<file path="src/rtl/mem_port_arbiter.sv">
// mem_port_arbiter: shares one single-ported 32-bit memory between instruction fetch and the data stage.
//   Data has priority; a starvation counter forces a fetch grant after MAX_STARVE lost arbitrations.
//   Each granted transaction is held on the mem_* bus until mem_ack or a timeout abort (sticky bus_err_o).
// Ports:
//   clk_i, rst_ni                  clock (rising edge), asynchronous active-low reset
//   if_req_i/if_addr_i             fetch request (level, held until if_ack_o) and address
//   if_ack_o/if_rdata_o            fetch done pulse and instruction (held between acks)
//   d_req_i/d_we_i/d_addr_i/d_wdata_i  data request (level), store flag, address, store data
//   d_ack_o/d_rdata_o              data done pulse and load data (held between acks)
//   stall_f_o/stall_m_o            requester waiting: req & ~ack
//   mem_req_o/mem_we_o/mem_addr_o/mem_wdata_o  registered memory transaction
//   mem_ack_i/mem_rdata_i          memory done pulse with same-cycle read data
//   bus_err_o                      sticky timeout flag
module mem_port_arbiter #(
    parameter int unsigned MAX_STARVE = 4,
    parameter int unsigned TIMEOUT    = 16,
    parameter logic [31:0] ERR_DATA   = 32'hDEADBEEF
) (
    input  logic        clk_i,
    input  logic        rst_ni,
    input  logic        if_req_i,
    input  logic [31:0] if_addr_i,
    output logic        if_ack_o,
    output logic [31:0] if_rdata_o,
    input  logic        d_req_i,
    input  logic        d_we_i,
    input  logic [31:0] d_addr_i,
    input  logic [31:0] d_wdata_i,
    output logic        d_ack_o,
    output logic [31:0] d_rdata_o,
    output logic        stall_f_o,
    output logic        stall_m_o,
    output logic        mem_req_o,
    output logic        mem_we_o,
    output logic [31:0] mem_addr_o,
    output logic [31:0] mem_wdata_o,
    input  logic        mem_ack_i,
    input  logic [31:0] mem_rdata_i,
    output logic        bus_err_o
);
    typedef enum logic [1:0] {IDLE, BUSY_I, BUSY_D} state_e;

    localparam logic [3:0] STARVE_MAX = 4'(MAX_STARVE);
    localparam logic [7:0] TMO_LAST   = 8'(TIMEOUT - 1);

    state_e      state_q, state_d;
    logic        mem_we_q, mem_we_d;
    logic [31:0] mem_addr_q, mem_addr_d;
    logic [31:0] mem_wdata_q, mem_wdata_d;
    logic [3:0]  starve_q, starve_d;
    logic [7:0]  tmo_q, tmo_d;
    logic        bus_err_q, bus_err_d;
    logic [31:0] if_rdata_q, d_rdata_q;
    logic        busy, done, abort, arb, if_elig, d_elig, grant_d, grant_i;
    logic [31:0] ack_data;

    // Arbitration runs in IDLE and on a completing BUSY cycle; the requester
    // just acked still shows its stale level request and must not win again.
    always_comb begin
        busy    = state_q != IDLE;
        done    = busy && mem_ack_i;
        abort   = busy && !mem_ack_i && tmo_q == TMO_LAST;
        arb     = state_q == IDLE || done;
        if_elig = if_req_i && !(done && state_q == BUSY_I);
        d_elig  = d_req_i && !(done && state_q == BUSY_D);
        grant_d = arb && d_elig && !(if_elig && starve_q == STARVE_MAX);
        grant_i = arb && if_elig && !grant_d;
    end

    always_ff @(posedge clk_i or negedge rst_ni) begin
        if (!rst_ni) state_q <= IDLE;
        else state_q <= state_d;
    end

    // An abort never chains into another grant; the bus always returns to IDLE first.
    always_comb begin
        state_d = abort ? IDLE : grant_d ? BUSY_D : grant_i ? BUSY_I : arb ? IDLE : state_q;
    end

    always_comb begin
        if_ack_o    = state_q == BUSY_I && (mem_ack_i || abort);
        d_ack_o     = state_q == BUSY_D && (mem_ack_i || abort);
        ack_data    = mem_ack_i ? mem_rdata_i : ERR_DATA;
        if_rdata_o  = if_ack_o ? ack_data : if_rdata_q;
        d_rdata_o   = d_ack_o ? ack_data : d_rdata_q;
        stall_f_o   = if_req_i && !if_ack_o;
        stall_m_o   = d_req_i && !d_ack_o;
        mem_req_o   = busy;
        mem_we_o    = mem_we_q;
        mem_addr_o  = mem_addr_q;
        mem_wdata_o = mem_wdata_q;
        bus_err_o   = bus_err_q;
    end

    // Fetch grants leave mem_wdata untouched; it is meaningless for a read.
    always_comb begin
        mem_we_d    = grant_d ? d_we_i : grant_i ? 1'b0 : mem_we_q;
        mem_addr_d  = grant_d ? d_addr_i : grant_i ? if_addr_i : mem_addr_q;
        mem_wdata_d = grant_d ? d_wdata_i : mem_wdata_q;
        starve_d    = grant_i ? 4'd0 :
                      (grant_d && if_elig && starve_q != STARVE_MAX) ? starve_q + 4'd1 : starve_q;
        tmo_d       = (grant_d || grant_i) ? 8'd0 : (busy && !mem_ack_i) ? tmo_q + 8'd1 : tmo_q;
        bus_err_d   = bus_err_q || abort;
    end

    always_ff @(posedge clk_i or negedge rst_ni) begin
        if (!rst_ni) begin
            mem_we_q    <= 1'b0;
            mem_addr_q  <= '0;
            mem_wdata_q <= '0;
            starve_q    <= '0;
            tmo_q       <= '0;
            bus_err_q   <= 1'b0;
            if_rdata_q  <= '0;
            d_rdata_q   <= '0;
        end else begin
            mem_we_q    <= mem_we_d;
            mem_addr_q  <= mem_addr_d;
            mem_wdata_q <= mem_wdata_d;
            starve_q    <= starve_d;
            tmo_q       <= tmo_d;
            bus_err_q   <= bus_err_d;
            if_rdata_q  <= if_rdata_o;
            d_rdata_q   <= d_rdata_o;
        end
    end
endmodule
</file>
<file path="config.mk">
export PLATFORM = asap7
export DESIGN_NAME = mem_port_arbiter
export DESIGN_NICKNAME = d
export VERILOG_FILES = /design/src/rtl/mem_port_arbiter.sv
export SDC_FILE = /design/constraint.sdc
export NUM_CORES = 1
export LEC_CHECK = 0
export ABC_AREA = 0
export BUFFER_PORTS_ARGS = -buffer_cell BUFx2_ASAP7_75t_R
export CAP_MARGIN = 10
export CORE_MARGIN = 1
export CORE_UTILIZATION = 45
export CORNER = TC
export CTS_CLUSTER_SIZE = 20
export DETAILED_ROUTE_END_ITERATION = 8
export HOLD_SLACK_MARGIN = 12.0
export PLACE_DENSITY = 0.81
export SYNTH_ARGS = -nofsm -noshare
export SYNTH_HDL_FRONTEND = slang
export SYNTH_SLANG_ARGS = --single-unit
</file>
<file path="constraint.sdc">
# times in ps, capacitances in fF
create_clock -name clk_i -period 340 [get_ports clk_i]
set_clock_uncertainty 10 [all_clocks]
set_input_delay 17 -clock clk_i [delete_from_list [all_inputs] [get_ports clk_i]]
set_output_delay 17 -clock clk_i [all_outputs]
set_load 1 [all_outputs]
</file>
* After elaboration in Yosys (flattened, before gate mapping)
Index checks and enable logic that the tools add are counted.
** Storage, ports and cells
- Input port bits :: 134
- Bits in registers :: 144
- Output and inout bits :: 135
- Logic and storage cells :: 66
** Operators by class
- Add/sub/neg operators :: 2
- Eq/ne operators :: 5
- Reductions and logical operators :: 35
- Multiplexer cells :: 15
** Operators with widths (number)
- $mux 32 :: 5
- $logic_and 1x1->1 :: 18
- $mux 8 :: 2
- $add 8x1->8 const B :: 1
- $eq 8x4->1 const B :: 1
- $mux 2 :: 4
- $mux 4 :: 2
- $reduce_bool 2->1 :: 4
- $logic_not 1->1 :: 7
- $add 4x1->4 const B :: 1
- $eq 4x3->1 const B :: 1
- $logic_or 1x1->1 :: 4
- $ne 4x3->1 const B :: 1
- $reduce_bool 4->1 :: 1
- $eq 2x1->1 const B :: 1
- $eq 2x2->1 const B :: 1
- $logic_not 2->1 :: 1
- $mux 1 :: 2

* Logic depth before layout (Yosys ltp)
Gate-level depths: netlist (run 1).
- Depth after elaboration :: 13
- Mapped depth :: 8
- Depth with buffers taken out :: 5

* Least setup slack after synthesis (run 1)
No wires, ideal clock.
- Kind :: reg-to-reg
- Start :: register state_q[0]
- End :: register if_rdata_q[20]
- Buffers on the path :: 3
- Slack :: 54.0 ps
- Cell stages (with the launch flop) :: 9
- Required time :: 305.1 ps
- Clock period less this slack :: 286.0 ps
- Arrival :: 251.1 ps
- Setup time :: 24.9 ps
- Path through :: DFFASRHQNx1 -> BUFx6f -> AO21x1 -> BUFx3 -> NOR2x1 -> AO21x2 -> NAND2x2 -> BUFx6f -> AO32x2
** Between the ends
- Cells in the longest elaborated chain, start to end :: 6
- Elaborated cells on any way between the ends :: 7
- Classes of those cells :: 1 x eq/ne; 1 x mux; 5 x reduce/logical
** Ends and longest elaborated chain
- start, declared :: line 46 : state_e state_q, state_d;
- start signal, assigned :: line 72 : else state_q <= state_d;
- $reduce_bool 2->1 :: line 60 : busy = state_q != IDLE;
- $logic_and 1x1->1 (2 in a row) :: line 62 : abort = busy && !mem_ack_i && tmo_q == TMO_LAST;
- $logic_or 1x1->1 :: line 81 : if_ack_o = state_q == BUSY_I && (mem_ack_i || abort);
- $logic_and 1x1->1 (*) :: line 81
- $mux 32 (*) :: line 84 : if_rdata_o = if_ack_o ? ack_data : if_rdata_q;
- named net if_rdata_o[20] :: line 24 : output logic [31:0] if_rdata_o,
- end signal, assigned :: line 123 : if_rdata_q <= if_rdata_o;
- end, declared :: line 53 : logic [31:0] if_rdata_q, d_rdata_q;
Mark *: on every way through the listed nets, which the timed path passes. The rest lies on a longest branch.
A chain may end at the register's enable or synchronous reset.

* Worst setup path after layout (run 1)
- Start :: register tmo_q[0]
- End :: output if_rdata_o[1]
** Between the ends
- Cells in the longest elaborated chain, start to end :: 5
** Ends and longest elaborated chain
- start, declared :: line 51 : logic [7:0] tmo_q, tmo_d;
- start signal, assigned :: line 121 : tmo_q <= tmo_d;
- $eq 8x4->1 :: line 62
- $logic_and 1x1->1 :: line 62
- $logic_or 1x1->1 :: line 81
- $logic_and 1x1->1 :: line 81
- $mux 32 :: line 84
- end, declared :: line 24
Every way passes these cells.

==> results of run 1 <==
[worst max-delay path, cell delays in order (launching register included)]
cell and delay, ps:
DFFASRHQNx1 61, OR4x1 50, NOR2x1 18, AO21x2 42, NAND2x2 26, BUFx6f 31, AOI22x1 20, BUFx3 23
[metal layers]
metal  GRT usage  wire length, µm  up-vias
M7             0                6        -
M5        0.0614              330        4
M4        0.0406              536      306
M2         0.257              981     5831
M6             0                0        4
M3         0.284             2260     1345
M1             -                -     3890
[sequential cells by signal (all words and copies together) (netlist names)]
signal,count
state_q,2
starve_q,4
if_rdata_q,32
mem_addr_o,32
bus_err_o,1
mem_wdata_o,32
tmo_q,8
mem_we_o,1
d_rdata_q,32
[power by group through the flow]
stage / logic [mW] / clock network [mW] / registers [mW]
2_1_floorplan: 0.673 / 0 / 0.924
3_3_place_gp: 1.04 / 0 / 0.930
3_5_place_dp: 1.05 / 0 / 0.934
4_1_cts: 1.28 / 0.483 / 0.922
5_1_grt: 1.52 / 0.504 / 0.947
6_report: 1.48 / 0.492 / 0.942
[synth_stat cells, drive strengths merged, types with 2 or more instances]
cell / n / area (µm²)
AOI22: 24 / 3.50
NOR2: 4 / 0.350
OA211: 3 / 0.350
AO21: 39 / 3.43
AND2: 102 / 8.92
AO32: 16 / 1.92
OR4: 3 / 0.306
AOI21: 27 / 3.15
BUF: 41 / 3.54
AND5: 2 / 0.583
INV: 119 / 5.23
XNOR2: 2 / 0.335
OAI21: 2 / 0.233
AND3: 34 / 2.97
NAND2: 8 / 0.816
OR3: 36 / 3.15
DFFASRHQN: 144 / 54.6
OR2: 5 / 0.437
AND4: 2 / 0.204
OA21: 35 / 3.57
AO22: 2 / 0.262
[stage by stage]
| stage | power [mW] | hold WS (ps) |
|---|---|---|
| floorplan | 1.60 | -14.2 |
| global placement | 1.97 | 34.1 |
| detailed placement | 1.98 | 34.4 |
| CTS | 2.68 | -40.9 |
| global route | 2.97 | 11.6 |
| finish | 2.91 | 14.4 |
[cell type report]
cell class,count,share of cell area
inverter,119,0.0300
tap,108,0.0180
tie,144,0.0361
sequential,144,0.313
clock buffer,22,0.0242
clock inverter,10,0.00627
multi-input combinational,356,0.208
timing repair buffer,829,0.365
[repair_timing]
item / in CTS / in global routing
pin swaps: 25 / 31
resized for setup: 70 / 17
cloned: 8 / 0
setup endpoints to repair: 68 / 68
hold endpoints to repair: 205 / 75
hold buffers: 248 / 247
setup buffers: 21 / 18
[path summary, 6_finish.rpt]
path | to | depth (start not counted)
hold / removal | if_rdata_q[30]$_DFF_PN0_ | 7
max in group asynchronous | mem_wdata_o[15]$_DFFE_PN0P_ | 5
hold reg to reg | d_rdata_q[25]$_DFF_PN0_ | 1
min in group asynchronous | d_rdata_q[23]$_DFF_PN0_ | 6
setup reg to reg | mem_wdata_o[25]$_DFFE_PN0P_ | 8
setup / recovery | if_rdata_o[1] | 7
[logic make-up (layout without fill, tap and decap cells)]
kind of cell	Yosys count	after routing	synth area share
other	1	144	0.000442
XOR/XNOR	3	3	0.00501
AO/OA/AOI/OAI	151	151	0.172
buffers and inverters	160	980	0.0887
flip-flops	144	144	0.552
AND/OR/NAND/NOR	197	202	0.182
==> results.toml, run 1 <==
[power_and_ir_drop]
peakVddDrop_mv = 6.03
share_comb_of_total_power = 0.508
p_sw_frac = 0.343
p_clk_frac = 0.169
total_leakage_power_nw = 137
pwr-share-seq = 0.323
internal-power_mw = 1.91
switchingPower_mw = 0.999
p_per_area_nw_per_um2 = 16700

[global_route]
grt_usage = 0.131
grt_pass1_vias = 8986
grt_pass1_wl_um = 4690
grt_max_degree = 58
grt-ovfl-total = 0

[timing]
slew_headroom = 0.150
min_period_ps = 389
finalSetupViolations = 81
finalWorstSetupSlack_ps = -49.2
fmax_mhz = 2570
hold_viol = 0
worstMarginPinSlew_ps = 272
tns_ps = -2777
timing.final.crit_share = 1.14
grt_setup_unrepaired = "true"
slew_violations = 0

[clocking]
cts_tree = "done"
cts_sinks = 144
clk_pin_slew_worst_paths_ps = 18
htreeDepth = 4
cts_root_buf = "BUFx4"
clockBufferDepth = 2
cts_buffers = 17
clock_latency_ps = 85

[placement]
dp_hpwl_um = 1770
place.port_buffers = 268
dp_cells = 1158
routabilityCongestion = 0.570
pre_cts_slack_ps = 24.4
placedInstanceArea_um2 = 127

[final_layout]
instances_no_fill = 1732
design_area_um2 = 174
final-seq-area_um2 = 54.6
fill_cells = 694
drive_gt1_frac = 0.631
area_growth_pct = 76.4
fin_util = 0.809
multi_input_area_um2 = 36.3
antennaDiodeCount = 0
final_cell_mix = "BUFx2, DFFASRHQNx1, TIEHIx1"
mostFrequentLayoutCell = "BUFx2"
fin_nets = 1745

[critical_path]
end_kind = "output pin"
crit_required_ps = 313
r2r-start = "starve_q[0]$_DFFE_PN0P_"
crit_path_start_kind = "flop"
cp-startpoint = "tmo_q[0]$_DFFE_PN0P_"
path_class = "flop to output pin"
worst-r2r-setup-slack_ps = -11
crit_arrival_ps = 362
crit_fanout = 7

[die]
start_util = 0.459
die_h_um = 16.8
num_rows = 54
ios = 269
fp.dieW_um = 16.8
design.core.area_um2 = 216
die-area_um2 = 283

[logic_synthesis]
ys_ff_latch = 144
synthFlopType = "DFFASRHQNx1"
synth.distinct_cells = 35
syn_inst = 656
netlist_area_um2 = 98.9
ys_warn_count = 1
syn_area_per_cell_um2 = 0.151
async_reset_ff_frac = 1.00
yosysSeqAreaShare = 0.552

[hold_path]
worst_hold_path_type = "input pin to flop"
hold_path_startpoint = "mem_rdata_i[30]"

[routing]
wl_um = 4110
antenna_left = 0
viasPerCell = 6.57
drt_iter0_markers = 208
drcViolationCount = 0
wl_per_cell_um = 2.37
vias = 11400
first_pass_iters = 4

[run_status]
violations = "negative setup slack"
status = "finished, violations left"

[flow_run]
cap_violations = 0
No activity file was read; power rests on OpenSTA's default activity.
==> run 2, diff against run 1 <==
--- a/config.mk
+++ b/config.mk
@@ -8,13 +8,15 @@
 export ABC_AREA = 0
 export BUFFER_PORTS_ARGS = -buffer_cell BUFx2_ASAP7_75t_R
 export CAP_MARGIN = 10
+export CELL_PAD_IN_SITES_DETAIL_PLACEMENT = 0
+export CELL_PAD_IN_SITES_GLOBAL_PLACEMENT = 1
 export CORE_MARGIN = 1
-export CORE_UTILIZATION = 45
+export CORE_UTILIZATION = 40
 export CORNER = TC
 export CTS_CLUSTER_SIZE = 20
 export DETAILED_ROUTE_END_ITERATION = 8
 export HOLD_SLACK_MARGIN = 12.0
-export PLACE_DENSITY = 0.81
+export PLACE_DENSITY = 0.89
 export SYNTH_ARGS = -nofsm -noshare
 export SYNTH_HDL_FRONTEND = slang
 export SYNTH_SLANG_ARGS = --single-unit
==> run 2 against run 1 <==
Compared with the run above: the flow still finishes with violations (negative setup slack); worst hold slack better by 0.25 ps; critical path depth is the same; sequential share of layout area up 0.80 points; via count down 10%; die area is 11% higher; register-to-register slack improved by 26 ps; power is 2.4% lower; clock-buffer cell count unchanged.
==> results.toml, run 2 (synthesis gave the netlist of run 1 again) <==
[run_status]
status = "finished, violations left"
violations = "negative setup slack"

[global_route]
grt_pass1_wl_um = 4370
grt-ovfl-total = 0
grt_usage = 0.107
grt_max_degree = 78
grt_pass1_vias = 8647

[critical_path]
crit_fanout = 8
cp-startpoint = "tmo_q[2]$_DFFE_PN0P_"
end_kind = "output pin"
cp_slowest_cell = "DFFASRHQNx1"
path_cells = "OR4x1 > NOR2x1 > AO21x2 > NAND2x2 > BUFx6f > AOI22x1 > BUFx3"
crit_path_start_kind = "flop"
crit_required_ps = 313
path_class = "flop to output pin"
r2r-start = "state_q[0]$_DFFE_PN0P_"
max_stage_delay_ps = 66
crit_arrival_ps = 349

[timing]
finalWorstSetupSlack_ps = -35.7
slew_headroom = 0.408
timing.final.crit_share = 1.11
worstMarginPinSlew_ps = 190
slew_violations = 0
hold_viol = 0
fmax_mhz = 2660
finalSetupViolations = 68
grt_setup_unrepaired = "true"
tns_ps = -1873
min_period_ps = 376
hold_ws_ps = 14.7

[flow_run]
cap_violations = 0

[die]
design.core.area_um2 = 241
die-area_um2 = 314
ios = 269
start_util = 0.410
num_rows = 57
fp.dieW_um = 17.7
die_h_um = 17.7

[routing]
wl_m4_um = 383
antenna_left = 0
wl_um = 3240
drcViolationCount = 0
wl_m3_um = 1720
routed.top_layer = "M5"
viasPerCell = 6.03
first_pass_iters = 4
vias = 10200
drt_iter0_markers = 159
wl_per_cell_um = 1.92
m2_length_um = 953

[power_and_ir_drop]
total_leakage_power_nw = 131
share_comb_of_total_power = 0.508
p_per_area_nw_per_um2 = 16700
p_clk_frac = 0.166
pwr-share-seq = 0.326
peakVddDrop_mv = 6.57
p_sw_frac = 0.327
switchingPower_mw = 0.929
internal-power_mw = 1.91

[clocking]
cts_tree = "done"
cts_buffers = 17
cts_sinks = 144
clock_latency_ps = 84
clk_pin_slew_worst_paths_ps = 15
cts_root_buf = "BUFx4"
clockBufferDepth = 2
htreeDepth = 4

[hold_path]
hold_path_startpoint = "d_wdata_i[29]"
worst_hold_path_type = "input pin to flop"

[final_layout]
design_area_um2 = 170
fin_nets = 1695
fin_util = 0.706
antennaDiodeCount = 0
instances_no_fill = 1688
drive_gt1_frac = 0.621
area_growth_pct = 72.0
mostFrequentLayoutCell = "BUFx2"
final_cell_mix = "BUFx2, DFFASRHQNx1, TIEHIx1"

[placement]
place.port_buffers = 268
placedInstanceArea_um2 = 127
dp_cells = 1160
routabilityCongestion = 0.574
dp_hpwl_um = 1820
[run 2: per-stage QoR]
stage / worst slack [ps] / power [mW]
4_1_cts: -38.6 / 2.66
6_report: -35.7 / 2.84
3_5_place_dp: 21.9 / 1.98
3_3_place_gp: 27.0 / 1.97
2_1_floorplan: 54.0 / 1.60
5_1_grt: -50.8 / 2.93
[run 2: area by class of cell]
cell class | count | area [µm²]
fill | 983 | 70.9
timing repair buffer | 782 | 59.6
sequential | 144 | 54.6
multi-input combinational | 353 | 35.9
tie | 144 | 6.30
inverter | 119 | 5.25
clock buffer | 22 | 4.10
tap | 114 | 3.32
clock inverter | 10 | 1.12
[run 2: timing repair]
action | 4_1_cts | 5_1_grt
setup endpoints to repair | 68 | 72
resized for setup | 53 | 20
hold buffers | 243 | 225
setup buffers | 9 | 15
cloned | 1 | 3
hold endpoints to repair | 287 | 86
pin swaps | 14 | 17
[run 2: power groups by stage]
stage	combinational (mW)	clock [mW]	sequential, mW
2_1_floorplan	0.673	0	0.924
3_3_place_gp	1.04	0	0.933
3_5_place_dp	1.04	0	0.936
4_1_cts	1.26	0.475	0.923
5_1_grt	1.50	0.490	0.936
6_report	1.44	0.472	0.928
[run 2: critical path, delay by kind of cell (launching register included)]
| kind | cells | cell delay (ps) |
|---|---|---|
| AND/OR/NAND/NOR | 3 | 84 |
| flip-flops | 1 | 66 |
| buffers and inverters | 2 | 55 |
| AO/OA/AOI/OAI | 2 | 56 |
[run 2: per-layer routing]
| layer | up-vias | global-route usage |
|---|---|---|
| M1 | 3787 | - |
| M2 | 5340 | 0.223 |
| M7 | - | 0 |
| M3 | 860 | 0.220 |
| M5 | 0 | 0.0481 |
| M4 | 199 | 0.0369 |
| M6 | 0 | 0 |
[run 2: final timing paths]
check | end | slack (ps) | cells after the start
max in group asynchronous | mem_wdata_o[12]$_DFFE_PN0P_ | 220 | 7
max reg2reg | mem_addr_o[31]$_DFFE_PN0P_ | 15 | 8
min reg2reg | d_rdata_q[5]$_DFF_PN0_ | 44 | 1
min | mem_wdata_o[29]$_DFFE_PN0P_ | 15 | 6
max | if_rdata_o[11] | -36 | 7
min in group asynchronous | mem_addr_o[27]$_DFFE_PN0P_ | 21 | 7
==> run 3, diff against run 2 <==
--- a/constraint.sdc
+++ b/constraint.sdc
@@ -3,4 +3,4 @@
 set_clock_uncertainty 10 [all_clocks]
 set_input_delay 17 -clock clk_i [delete_from_list [all_inputs] [get_ports clk_i]]
 set_output_delay 17 -clock clk_i [all_outputs]
-set_load 1 [all_outputs]
+set_load 10 [all_outputs]
==> run 3 against run 2 <==
Compared with the run above: the flow still finishes with violations (negative setup slack); worst hold slack gained 1.3 ps; sequential share of layout area fell by 0.81 points; via count increased by 3.1%; critical path type unchanged; critical endpoint is now if_rdata_o[29].
==> results.toml, run 3 (synthesis gave the netlist of run 1 again) <==
[run_status]
status = "finished, violations left"
violations = "negative setup slack"

[clocking]
htreeDepth = 4
clockBufferDepth = 2
cts_root_buf = "BUFx4"
clock_latency_ps = 87
cts_tree = "done"
cts_sinks = 144
cts_buffers = 17
clk_pin_slew_worst_paths_ps = 17

[global_route]
grt_usage = 0.111
grt_max_degree = 59
grt_pass1_vias = 8831
grt-ovfl-total = 0
grt_pass1_wl_um = 4510

[power_and_ir_drop]
power_mw = 3.85
p_per_area_nw_per_um2 = 22100
p_clk_frac = 0.121
share_comb_of_total_power = 0.638
total_leakage_power_nw = 139
p_sw_frac = 0.474
switchingPower_mw = 1.83
internal-power_mw = 2.03
peakVddDrop_mv = 9.23
pwr-share-seq = 0.241

[timing]
fmax_mhz = 2520
slew_violations = 0
hold_ws_ps = 15.9
timing.final.crit_share = 1.17
worstMarginPinSlew_ps = 107
grt_setup_unrepaired = "true"
finalWorstSetupSlack_ps = -56.1
tns_ps = -3073
slew_headroom = 0.665
min_period_ps = 396
finalSetupViolations = 68
hold_viol = 0

[critical_path]
r2r-start = "starve_q[0]$_DFFE_PN0P_"
crit_fanout = 7
crit_required_ps = 313
path_class = "flop to output pin"
end_kind = "output pin"
cp-startpoint = "tmo_q[2]$_DFFE_PN0P_"
crit_arrival_ps = 369
crit_path_start_kind = "flop"

[placement]
pre_cts_slack_ps = 4.08
placedInstanceArea_um2 = 127
routabilityCongestion = 0.556
dp_hpwl_um = 1810
place.port_buffers = 268
dp_cells = 1163

[final_layout]
design_area_um2 = 175
drive_gt1_frac = 0.623
fin_nets = 1709
area_growth_pct = 76.5
mostFrequentLayoutCell = "BUFx2"
instances_no_fill = 1702
fin_util = 0.724
antennaDiodeCount = 0
final_cell_mix = "BUFx2, DFFASRHQNx1, TIEHIx1"

[die]
die_h_um = 17.7
die-area_um2 = 314
fp.dieW_um = 17.7
design.core.area_um2 = 241
num_rows = 57
start_util = 0.410
ios = 269

[flow_run]
cap_violations = 0

[routing]
antenna_left = 0
wl_um = 3490
m2_length_um = 987
viasPerCell = 6.17
first_pass_iters = 4
wl_per_cell_um = 2.05
wl_m3_um = 1850
drcViolationCount = 0
vias = 10500
wl_m4_um = 423
drt_iter0_markers = 140

[hold_path]
worst_hold_path_type = "input pin to async pin"
-- run 3: cell type report --
class,count,area (µm²)
repair buffers,796,64.1
clock buffers,18,3.54
inverters,119,5.28
fillers,918,66.5
clock inverters,14,1.74
tie cells,144,6.30
well taps,114,3.32
flip-flops and latches,144,54.6
multi-input cells,353,35.7
-- run 3: power groups by stage --
stage	Clock [mW]	Sequential, mW	Combinational [mW]
6_report	0.465	0.929	2.46
5_1_grt	0.484	0.937	2.51
4_1_cts	0.466	0.920	2.25
3_5_place_dp	0	0.934	1.90
3_3_place_gp	0	0.932	1.89
2_1_floorplan	0	0.924	1.51
-- run 3: critical path: stages (launching register included) --
cell         delay, ps
DFFASRHQNx1         63
OR4x1               47
NOR2x1              16
AO21x2              36
NAND2x1             31
AO32x2              48
BUFx2               38
-- run 3: timing repair --
action                     4_1_cts  5_1_grt
setup buffers                   14       15
hold endpoints to repair       200       86
pin swaps                       19       21
gates cloned                     3        0
hold buffers                   245      230
setup endpoints to repair       68       72
-- run 3: final timing paths --
| check | end | slack (ps) | cells past startpoint |
|---|---|---|---|
| worst min register to register | d_rdata_q[5]$_DFF_PN0_ | 46 | 1 |
| max in group asynchronous | if_rdata_q[16]$_DFF_PN0_ | 244 | 6 |
| min in group clk_i | mem_addr_o[8]$_DFFE_PN0P_ | 16 | 6 |
| worst max-delay path | if_rdata_o[29] | -56 | 6 |
| worst max register to register | mem_addr_o[18]$_DFFE_PN0P_ | 10 | 9 |
| worst min-delay path | tmo_q[3]$_DFFE_PN0P_ | 16 | 6 |
-- run 3: layer usage --
metal | up-vias | track usage | part of all wire
M5 | 0 | 0.0459 | 0.065
M2 | 5528 | 0.224 | 0.28
M1 | 3814 | - | -
M7 | - | 0 | 0
M6 | 0 | 0 | 0
M4 | 214 | 0.0438 | 0.12
M3 | 946 | 0.232 | 0.53
